===== src/rtl/ps2_keyboard_receiver.sv =====
// PS/2 keyboard receiver: synchronizes and filters the raw lines, deframes
// 11-bit frames, decodes E0/F0 prefixes and keeps history/status registers.
module ps2_keyboard_receiver #(
  parameter int FILTER_LEN     = 8,
  parameter int TIMEOUT_CYCLES = 50000
) (
  input  logic        CLOCK_50,
  input  logic        RESET,
  input  logic        PS2_KBCLK,
  input  logic        PS2_KBDAT,
  output logic [63:0] REG0,
  output logic [63:0] REG1,
  output logic [7:0]  BYTE,
  output logic        BYTE_VALID
);

  localparam int TW = $clog2(TIMEOUT_CYCLES + 1);

  typedef enum logic [1:0] {IDLE, DATA, PARITY, STOP} state_t;

  logic [1:0]            clk_sync;
  logic [1:0]            dat_sync;
  logic [FILTER_LEN-1:0] filt_sh;
  logic                  filt_clk;
  logic                  sample;
  logic                  data_bit;

  state_t       state;
  logic [2:0]   bit_cnt;
  logic [7:0]   shreg;
  logic         par;
  logic [TW-1:0] timer;

  logic         ext_pending;
  logic         brk_pending;
  logic [7:0]   last_code;
  logic         last_ext;
  logic         last_break;
  logic         have_event;
  logic [15:0]  evt_cnt;
  logic [15:0]  byte_cnt;
  logic [7:0]   err_cnt;
  logic [7:0]   to_cnt;

  // Sample event fires in the cycle the filtered clock is about to fall.
  assign sample   = filt_clk && (filt_sh == '0);
  assign data_bit = dat_sync[1];

  always_ff @(posedge CLOCK_50 or posedge RESET) begin
    if (RESET) begin
      clk_sync <= 2'b11;
      dat_sync <= 2'b11;
      filt_sh  <= '1;
      filt_clk <= 1'b1;
    end else begin
      clk_sync <= {clk_sync[0], PS2_KBCLK};
      dat_sync <= {dat_sync[0], PS2_KBDAT};
      filt_sh  <= {filt_sh[FILTER_LEN-2:0], clk_sync[1]};
      if (filt_sh == '1)
        filt_clk <= 1'b1;
      else if (filt_sh == '0)
        filt_clk <= 1'b0;
    end
  end

  // BYTE_VALID is a one-cycle strobe with no back-pressure: BYTE/REG0/REG1
  // change on the same edge it rises and hold until the next accepted byte.
  always_ff @(posedge CLOCK_50 or posedge RESET) begin
    if (RESET) begin
      state       <= IDLE;
      bit_cnt     <= '0;
      shreg       <= '0;
      par         <= 1'b0;
      timer       <= '0;
      ext_pending <= 1'b0;
      brk_pending <= 1'b0;
      last_code   <= '0;
      last_ext    <= 1'b0;
      last_break  <= 1'b0;
      have_event  <= 1'b0;
      evt_cnt     <= '0;
      byte_cnt    <= '0;
      err_cnt     <= '0;
      to_cnt      <= '0;
      REG0        <= '0;
      BYTE        <= '0;
      BYTE_VALID  <= 1'b0;
    end else begin
      BYTE_VALID <= 1'b0;
      if (sample) begin
        timer <= '0;
        case (state)
          IDLE: begin
            if (!data_bit) begin
              state   <= DATA;
              bit_cnt <= '0;
            end
          end
          DATA: begin
            shreg   <= {data_bit, shreg[7:1]};
            bit_cnt <= bit_cnt + 3'd1;
            if (bit_cnt == 3'd7)
              state <= PARITY;
          end
          PARITY: begin
            par   <= data_bit;
            state <= STOP;
          end
          STOP: begin
            state <= IDLE;
            if (data_bit && (^{shreg, par})) begin
              BYTE       <= shreg;
              BYTE_VALID <= 1'b1;
              REG0       <= {REG0[55:0], shreg};
              byte_cnt   <= byte_cnt + 16'd1;
              if (shreg == 8'hE0) begin
                ext_pending <= 1'b1;
              end else if (shreg == 8'hF0) begin
                brk_pending <= 1'b1;
              end else begin
                last_code   <= shreg;
                last_ext    <= ext_pending;
                last_break  <= brk_pending;
                have_event  <= 1'b1;
                ext_pending <= 1'b0;
                brk_pending <= 1'b0;
                evt_cnt     <= evt_cnt + 16'd1;
              end
            end else if (err_cnt != 8'hFF) begin
              err_cnt <= err_cnt + 8'd1;
            end
          end
          default: state <= IDLE;
        endcase
      end else if (state != IDLE) begin
        if (timer == TW'(TIMEOUT_CYCLES - 1)) begin
          state <= IDLE;
          timer <= '0;
          if (to_cnt != 8'hFF)
            to_cnt <= to_cnt + 8'd1;
        end else begin
          timer <= timer + 1'b1;
        end
      end
    end
  end

  assign REG1 = {to_cnt, err_cnt, byte_cnt, evt_cnt, 5'b0,
                 have_event & ~last_break, last_break, last_ext, last_code};

endmodule


===== config.mk =====
export PLATFORM = asap7
export DESIGN_NAME = ps2_keyboard_receiver
export DESIGN_NICKNAME = d
export VERILOG_FILES = /design/src/rtl/ps2_keyboard_receiver.sv
export SDC_FILE = /design/constraint.sdc
export NUM_CORES = 1
export LEC_CHECK = 0
export ABC_AREA = 1
export ABC_CLOCK_PERIOD_IN_PS = 810
export BUFFER_PORTS_ARGS = -buffer_cell BUFx2_ASAP7_75t_R
export CAP_MARGIN = 20
export CORE_MARGIN = 1
export CORE_UTILIZATION = 27
export CORNER = BC
export CTS_BUF_LIST = BUFx2_ASAP7_75t_R BUFx4_ASAP7_75t_R BUFx8_ASAP7_75t_R
export DETAILED_ROUTE_END_ITERATION = 8
export PLACE_DENSITY_LB_ADDON = 0.1
export SYNTH_ARGS = -nofsm -noshare
export SYNTH_HDL_FRONTEND = slang
export SYNTH_SLANG_ARGS = --single-unit

===== constraint.sdc =====
# times in ps, capacitances in fF
create_clock -name CLOCK_50 -period 810 [get_ports CLOCK_50]
set_input_delay 40.5 -clock CLOCK_50 [delete_from_list [all_inputs] [get_ports CLOCK_50]]
set_output_delay 40.5 -clock CLOCK_50 [all_outputs]
set_load 5 [all_outputs]

==> insert_results.sql, run 1 <==
INSERT INTO impl_metrics (metric_group, metric, value, unit) VALUES
('cells_and_area', 'fraction_of_final_layout_cells_sized_beyond_drive_strength_1', '19.8', '%'),
('global_routing', 'grt_pass1_wl', '4200', 'µm'),
('synthesis', 'synth_fa_ha_area_share', '0', '%'),
('sta', 'max_clock_freq', '2310', 'MHz'),
('place', 'hpwlAfterDp', '1880', 'µm'),
('synthesis', 'synth_flop_type', 'DFFASRHQNx1_ASAP7_75t_R', ''),
('sta', 'max_slew_margin', '24.6', '%'),
('floorplan', 'floorplan.io_pins', '141', ''),
('synthesis', 'count_of_mapped_cells_out_of_synthesis', '918', ''),
('critical_path', 'crit_path_max_fanout', '84', ''),
('synthesis', 'synth-async-reset-ratio', '100', '%'),
('cells_and_area', 'synthToLayoutAreaGrowth', '18.0', '%'),
('cells_and_area', 'multiInputGateArea', '54.9', 'µm²'),
('synthesis', 'syn_avg_cell_area', '0.143', 'µm²'),
('critical_path', 'start_kind', 'flip-flop', ''),
('power', 'p_per_area', '2860', 'nW/µm²'),
('detailed_routing', 'detail_route.iter0.violations', '125', ''),
('critical_path', 'crit_arrival', '476', 'ps'),
('critical_path', 'r2r_cells', '8', ''),
('global_routing', 'global_route.overflow_total', '0', ''),
('global_routing', 'grt_start_max_net_pins', '103', ''),
('sta', 'finalSetupViolCount', '0', ''),
('synthesis', 'synth_top_area_cell', 'DFFASRHQNx1_ASAP7_75t_R', ''),
('sta', 'setup-tns-final', '0', 'ps'),
('cts', 'tritoncts', 'built', ''),
('detailed_routing', 'wl_per_cell', '1.90', 'µm'),
('critical_path', 'setup.worst_path.end_class', 'flip-flop', ''),
('global_routing', 'first_global_vias', '7727', ''),
('critical_path', 'worst_r2r_startpoint', 'filt_sh[1]', ''),
('power', 'peak_supply_drop', '0.00196', 'V'),
('cells_and_area', 'antenna-diode-count', '0', ''),
('sta', 'clock-skew-final', '4.07', 'ps'),
('cts', 'htree_levels', '4', ''),
('cts', 'cts_made_buffers', '17', ''),
('synthesis', 'synthDistinctLibCells', '29', ''),
('run', 'drv.max_cap_violation_count', '0', ''),
('place', 'gp_weighted_congestion', '0.524', ''),
('synthesis', 'combinational_family_with_the_most_area_after_synthesis', 'simple AND/OR/NAND/NOR gates', ''),
('sta', 'tmin_final', '434', 'ps'),
('floorplan', 'dieWidth', '24.0', 'µm'),
('detailed_routing', 'detailroute.via_count', '8260', ''),
('place', 'io_buffers', '135', ''),
('cts', 'cts_sinks', '169', ''),
('synthesis', 'yosys.area.top_type_share', '48.9', '%'),
('cts', 'cts_setup_buffers', '0', ''),
('cells_and_area', 'final_net_count', '1210', ''),
('synthesis', 'ys_seq_area_share', '48.9', '%'),
('floorplan', 'dieArea', '577', 'µm²'),
('sta', 'holdWs', '4.49', 'ps'),
('detailed_routing', 'drt-pass1-iter-count', '3', ''),
('detailed_routing', 'postRouteAntennaNets', '0', ''),
('sta', 'rsz_0062_raised_after_global_routing', 'false', ''),
('outcome', 'outcome', 'completed', ''),
('synthesis', 'yosys.area_share.simple', '21.5', '%'),
('floorplan', 'num_rows', '81', ''),
('synthesis', 'ys_warn_count', '1', ''),
('synthesis', 'register_bit_count_reported_by_yosys', '169', ''),
('cts', 'insertion_delay', '53', 'ps'),
('cts', 'clock-root-buffer', 'BUFx8_ASAP7_75t_R', ''),
('cts', 'clk_pin_slew_worst_paths', '14', 'ps'),
('detailed_routing', 'remaining_drc_errors', '0', ''),
('detailed_routing', 'avgViaCountPerCell', '5.99', ''),
('synthesis', 'syn-cell-area', '131', 'µm²'),
('critical_path', 'criticalPathCategory', 'reg2reg', ''),
('cells_and_area', 'area.sequential', '64.1', 'µm²'),
('critical_path', 'r2r_slack', '376', 'ps'),
('cells_and_area', 'final_util', '32.1', '%'),
('sta', 'worst_slew_pin_slew', '241', 'ps'),
('global_routing', 'gr-usage-all-layers', '5.82', '%'),
('sta', 'hold_viol_final', '0', ''),
('detailed_routing', 'routed_wirelength', '2630', 'µm');
==> critical path, cell delays in order, from the launching register on <==
cell and delay (ps):
DFFASRHQNx1_ASAP7_75t_R 44, AND4x1_ASAP7_75t_R 17, NAND2x1_ASAP7_75t_R 12, NOR2x1_ASAP7_75t_R 41, NAND2x1_ASAP7_75t_R 37, NOR2x2_ASAP7_75t_R 67, BUFx6f_ASAP7_75t_R 49, NAND2x1_ASAP7_75t_R 50
OAI21x1_ASAP7_75t_R 13
==> registers in the layout (all words and copies together) (netlist names), 16 cells and up <==
signal,flops
timer,16
evt_cnt,16
REG0,64
byte_cnt,16
==> kinds of logic (layout without fill, tap and decap cells) <==
kind of cell    count (synthesis)  in the layout
simple gates                  301            301
buf+inv                       231            359
compound gates                171            171
flops                         169            169
xor+xnor                       44             44
other cells                     2            174
==> per-layer routing <==
layer,vias up,wire length [µm],GRT usage (%),share of wire [%]
M7,-,0,0,0
M6,0,0,0,0
M5,0,79,1.53,3.0
M4,87,163,2.91,6.2
M3,283,1250,11.0,48
M2,4690,1130,13.2,43
M1,3200,-,-,-
==> metrics by stage <==
| step | instance area [µm²] | worst slack [ps] | std cells | power [W] |
|---|---|---|---|---|
| after floorplan | 138 | 317 | 1090 | 0.000198 |
| after global placement | 150 | 435 | 1345 | 0.000201 |
| after detailed placement | 150 | 433 | 1345 | 0.000201 |
| after CTS | 154 | 427 | 1380 | 0.000450 |
| after global routing | 154 | 387 | 1380 | 0.000462 |
| final | 154 | 376 | 1380 | 0.000442 |
==> cells in the mapped netlist, types with 3 or more instances <==
cell type and n:
INVx1_ASAP7_75t_R 184, NAND3x1_ASAP7_75t_R 18, AND3x1_ASAP7_75t_R 25, BUFx2_ASAP7_75t_R 31
BUFx3_ASAP7_75t_R 12, OAI21x1_ASAP7_75t_R 110, AO21x1_ASAP7_75t_R 17, AND4x1_ASAP7_75t_R 13
NOR2x1_ASAP7_75t_R 74, XNOR2x2_ASAP7_75t_R 6, OA21x2_ASAP7_75t_R 4, AOI211x1_ASAP7_75t_R 4
AND2x2_ASAP7_75t_R 15, BUFx4f_ASAP7_75t_R 3, DFFASRHQNx1_ASAP7_75t_R 169, AOI21x1_ASAP7_75t_R 31
OR4x1_ASAP7_75t_R 5, NAND2x1_ASAP7_75t_R 146, XOR2x2_ASAP7_75t_R 38
==> placed cells by master, fill, tap and decap left out, drive strengths merged, types with 4 or more instances in the layout <==
cell type	count
NAND2	146
BUF	163
AND3	25
AO21	17
AOI21	31
NAND3	18
AND2	15
OAI21	110
XNOR2	6
AND4	13
NOR2	75
INV	196
OR4	5
TIEHI	169
XOR2	38
OA21	4
AOI211	4
DFFASRHQN	169
TIELO	5
==> layout make-up <==
class / instances / share of cell area, %
Clock buffer: 19 / 2.15
Tap cell: 162 / 3.06
Clock inverter: 12 / 0.717
Multi-Input combinational cell: 516 / 35.5
Timing Repair Buffer: 144 / 6.92
Sequential cell: 169 / 41.5
Tie cell: 174 / 4.93
Inverter: 184 / 5.23
==> where the power goes <==
| group | internal (W) | leakage, nW | switching [W] |
|---|---|---|---|
| registers | 0.000176 | 17.0 | 0.00000119 |
| logic | 0.00000204 | 52.1 | 0.0000166 |
| clock network | 0.000116 | 3.74 | 0.000130 |
| total | 0.000294 | 72.8 | 0.000148 |
==> what timing repair did <==
action	4_1_cts	5_1_grt
hold buffers	4	0
endpoints found under the hold margin	2	0
resized for setup	0	0
==> worst max path at each step <==
stage / depth (start not counted) / endpoint / slack (ps) / startpoint
2_1_floorplan: 1 / clk_sync[0] / 317 / RESET
3_3_place_gp: 6 / last_code[2] / 435 / shreg[7]
3_5_place_dp: 6 / last_code[3] / 433 / shreg[7]
4_1_cts: 8 / REG0[2] / 427 / filt_sh[1]
5_1_grt: 8 / REG0[2] / 387 / filt_sh[1]
6_report: 8 / REG0[1] / 376 / filt_sh[1]
Note: power is estimated with default switching activity, not from simulation.
==> inputs of run 2 (changes only) <==
--- a/config.mk
+++ b/config.mk
@@ -6,7 +6,7 @@
 export NUM_CORES = 1
 export LEC_CHECK = 0
 export ABC_AREA = 1
-export ABC_CLOCK_PERIOD_IN_PS = 810
+export ABC_CLOCK_PERIOD_IN_PS = 370
 export BUFFER_PORTS_ARGS = -buffer_cell BUFx2_ASAP7_75t_R
 export CAP_MARGIN = 20
 export CORE_MARGIN = 1
==> constraint.sdc (replaced) <==
# times in ps, capacitances in fF
create_clock -name CLOCK_50 -period 370 [get_ports CLOCK_50]
set_input_delay 18.5 -clock CLOCK_50 [delete_from_list [all_inputs] [get_ports CLOCK_50]]
set_output_delay 18.5 -clock CLOCK_50 [all_outputs]
set_load 5 [all_outputs]
==> insert_results.sql, run 2 (same netlist as run 1, synthesis figures left out) <==
INSERT INTO impl_metrics (metric_group, metric, value, unit) VALUES
('outcome', 'outcome', 'completed', ''),
('critical_path', 'start_kind', 'flip-flop', ''),
('critical_path', 'reg2reg_to', 'byte_cnt[2]', ''),
('detailed_routing', 'm4RoutedLength', '155', 'µm'),
('critical_path', 'criticalPathCategory', 'reg2reg', ''),
('detailed_routing', 'postRouteAntennaNets', '0', ''),
('critical_path', 'worst-endpoint-required', '406', 'ps'),
('power', 'p_sw_share', '31.9', '%'),
('cts', 'htree_levels', '4', ''),
('cells_and_area', 'commonest_non_fill_non_tap_cell_in_the_layout', 'INVx1_ASAP7_75t_R', ''),
('floorplan', 'dieWidth', '24.0', 'µm'),
('sta', 'clock-skew-final', '4.53', 'ps'),
('sta', 'setup-tns-final', '0', 'ps'),
('detailed_routing', 'wl_per_cell', '1.86', 'µm'),
('critical_path', 'r2r_slack', '79', 'ps'),
('floorplan', 'die_y_extent', '24.0', 'µm'),
('global_routing', 'global_route.overflow_total', '0', ''),
('detailed_routing', 'avgViaCountPerCell', '5.87', ''),
('floorplan', 'floorplan.io_pins', '141', ''),
('place', 'gp_weighted_congestion', '0.523', ''),
('cts', 'cts_made_buffers', '17', ''),
('cts', 'clock-root-buffer', 'BUFx8_ASAP7_75t_R', ''),
('critical_path', 'crit_path_max_fanout', '20', ''),
('floorplan', 'dieArea', '577', 'µm²'),
('detailed_routing', 'routed_wirelength', '2600', 'µm'),
('min_path', 'worstHoldPathType', 'in2async', ''),
('cells_and_area', 'final_design_area_no_fill', '156', 'µm²'),
('sta', 'rsz_0062_raised_after_global_routing', 'false', ''),
('critical_path', 'worst_r2r_startpoint', 'shreg[0]', ''),
('cells_and_area', 'largest_register_ff_count', '64', ''),
('power', 'pwr-share-clk', '55.1', '%'),
('floorplan', 'design.core.area', '481', 'µm²'),
('sta', 'finalSetupViolCount', '0', ''),
('place', 'place.detailed.instances', '1354', ''),
('sta', 'final-max-slew-violation-count', '0', ''),
('cts', 'insertion_delay', '52', 'ps'),
('cts', 'clk_pin_slew_worst_paths', '14', 'ps'),
('global_routing', 'grt_pass1_wl', '4100', 'µm'),
('global_routing', 'gr-usage-all-layers', '5.70', '%'),
('cts', 'cts_resized', '0', ''),
('cells_and_area', 'mostFrequentLayoutCells', 'INVx1_ASAP7_75t_R (183), DFFASRHQNx1_ASAP7_75t_R (169), TIEHIx1_ASAP7_75t_R (169)', ''),
('power', 'power.static_leakage', '74.5', 'nW'),
('cells_and_area', 'finalNonFillerCells', '1395', ''),
('cts', 'clock_path_buffers', '2', ''),
('sta', 'holdWs', '6.47', 'ps'),
('power', 'cell_internal_pwr', '0.000655', 'W'),
('detailed_routing', 'dr_wl_m3', '1230', 'µm'),
('cells_and_area', 'register_with_the_highest_flop_count', 'REG0', ''),
('detailed_routing', 'detail_route.iter0.violations', '180', ''),
('cts', 'cts_setup_buffers', '0', ''),
('detailed_routing', 'detailroute.via_count', '8185', ''),
('global_routing', 'first_global_vias', '7617', ''),
('cts', 'tritoncts', 'built', ''),
('sta', 'max_clock_freq', '3440', 'MHz'),
('sta', 'hold_viol_final', '0', ''),
('power', 'peak_supply_drop', '0.00524', 'V'),
('cells_and_area', 'fraction_of_final_layout_cells_sized_beyond_drive_strength_1', '20.8', '%'),
('detailed_routing', 'remaining_drc_errors', '0', ''),
('sta', 'tmin_final', '291', 'ps'),
('cells_and_area', 'synthToLayoutAreaGrowth', '19.1', '%'),
('detailed_routing', 'routedLengthm2', '1130', 'µm'),
('sta', 'final.period_utilization', '78.6', '%'),
('cells_and_area', 'final_net_count', '1224', ''),
('place', 'dpl-instance-area', '151', 'µm²'),
('critical_path', 'crit_arrival', '327', 'ps'),
('place', 'io_buffers', '135', ''),
('place', 'hpwlAfterDp', '1910', 'µm'),
('power', 'net-switching-power', '0.000306', 'W'),
('detailed_routing', 'drt-pass1-iter-count', '3', ''),
('floorplan', 'num_rows', '81', ''),
('power', 'p_per_area', '6160', 'nW/µm²'),
('critical_path', 'r2r_cells', '10', ''),
('critical_path', 'setup.worst_path.end_class', 'flip-flop', ''),
('sta', 'max_slew_margin', '46.3', '%'),
('power', 'pwr-share-seq', '40.5', '%'),
('cells_and_area', 'final_util', '32.4', '%'),
('cells_and_area', 'antenna-diode-count', '0', ''),
('floorplan', 'floorplan.initialDensity', '27.2', '%'),
('cts', 'cts_sinks', '169', ''),
('run', 'drv.max_cap_violation_count', '0', ''),
('power', 'p_comb_share', '4.4', '%'),
('sta', 'worst_slew_pin_slew', '172', 'ps'),
('global_routing', 'grt_start_max_net_pins', '80', '');
-- run 2: cell count changes in the layout (fill, tap and decap cells not counted) --
| cell | change |
|---|---|
| BUFx2_ASAP7_75t_R | +6 |
| BUFx3_ASAP7_75t_R | +4 |
| BUFx6f_ASAP7_75t_R | +5 |
| BUFx8_ASAP7_75t_R | +1 |
| INVx2_ASAP7_75t_R | +3 |
| INVx3_ASAP7_75t_R | -2 |
| INVx4_ASAP7_75t_R | +4 |
| INVx5_ASAP7_75t_R | -6 |
-- run 2: timing repair --
item	4_1_cts	5_1_grt
setup endpoints to repair	0	0
hold buffers	9	0
endpoints found under the hold margin	3	0
-- run 2: worst max-delay path by stage --
stage / from / end
after detailed placement: shreg[0] / byte_cnt[2]
after CTS: shreg[0] / byte_cnt[2]
after global routing: shreg[7] / byte_cnt[2]
after global placement: shreg[0] / byte_cnt[2]
final: shreg[0] / byte_cnt[2]
after floorplan: RESET / clk_sync[0]
-- run 2: routing by layer --
metal | track usage (%) | part of all wire [%] | vias up
M1 | - | - | 3229
M4 | 2.53 | 6.0 | 85
M7 | 0 | 0 | -
M2 | 13.0 | 44 | 4611
M5 | 1.77 | 3.0 | 0
M3 | 10.8 | 47 | 260
M6 | 0 | 0 | 0
-- run 2: area by class of cell --
cell class	count	area [µm²]
timing repair buffer	158	12.1
tap	162	4.72
clock buffer	21	3.57
clock inverter	11	0.860
multi-input combinational	516	54.9
fill	2395	325
sequential	169	64.1
tie	174	7.61
inverter	184	8.09
-- run 2: per-stage QoR --
stage | power (W) | worst slack [ps]
2_1_floorplan | 0.000434 | 122
3_3_place_gp | 0.000440 | 86.1
3_5_place_dp | 0.000440 | 80.4
4_1_cts | 0.000981 | 78.5
5_1_grt | 0.00101 | 64.1
6_report | 0.000961 | 79.2
-- run 2: critical path, cell delays in order (launching register included) --
cell,delay (ps)
DFFASRHQNx1_ASAP7_75t_R,60
XOR2x2_ASAP7_75t_R,39
NAND2x1_ASAP7_75t_R,14
NAND3x1_ASAP7_75t_R,18
AOI21x1_ASAP7_75t_R,11
OAI21x1_ASAP7_75t_R,18
NOR2x2_ASAP7_75t_R,30
BUFx3_ASAP7_75t_R,41
NAND2x1_ASAP7_75t_R,20
INVx1_ASAP7_75t_R,10
NOR2x1_ASAP7_75t_R,8
-- run 2: power groups by stage --
stage / sequential (W) / combinational [W] / clock (W)
after floorplan: 0.000399 / 0.0000353 / 0
after global placement: 0.000399 / 0.0000408 / 0
after detailed placement: 0.000399 / 0.0000408 / 0
after CTS: 0.000389 / 0.0000429 / 0.000549
after global routing: 0.000389 / 0.0000467 / 0.000570
final: 0.000389 / 0.0000426 / 0.000529
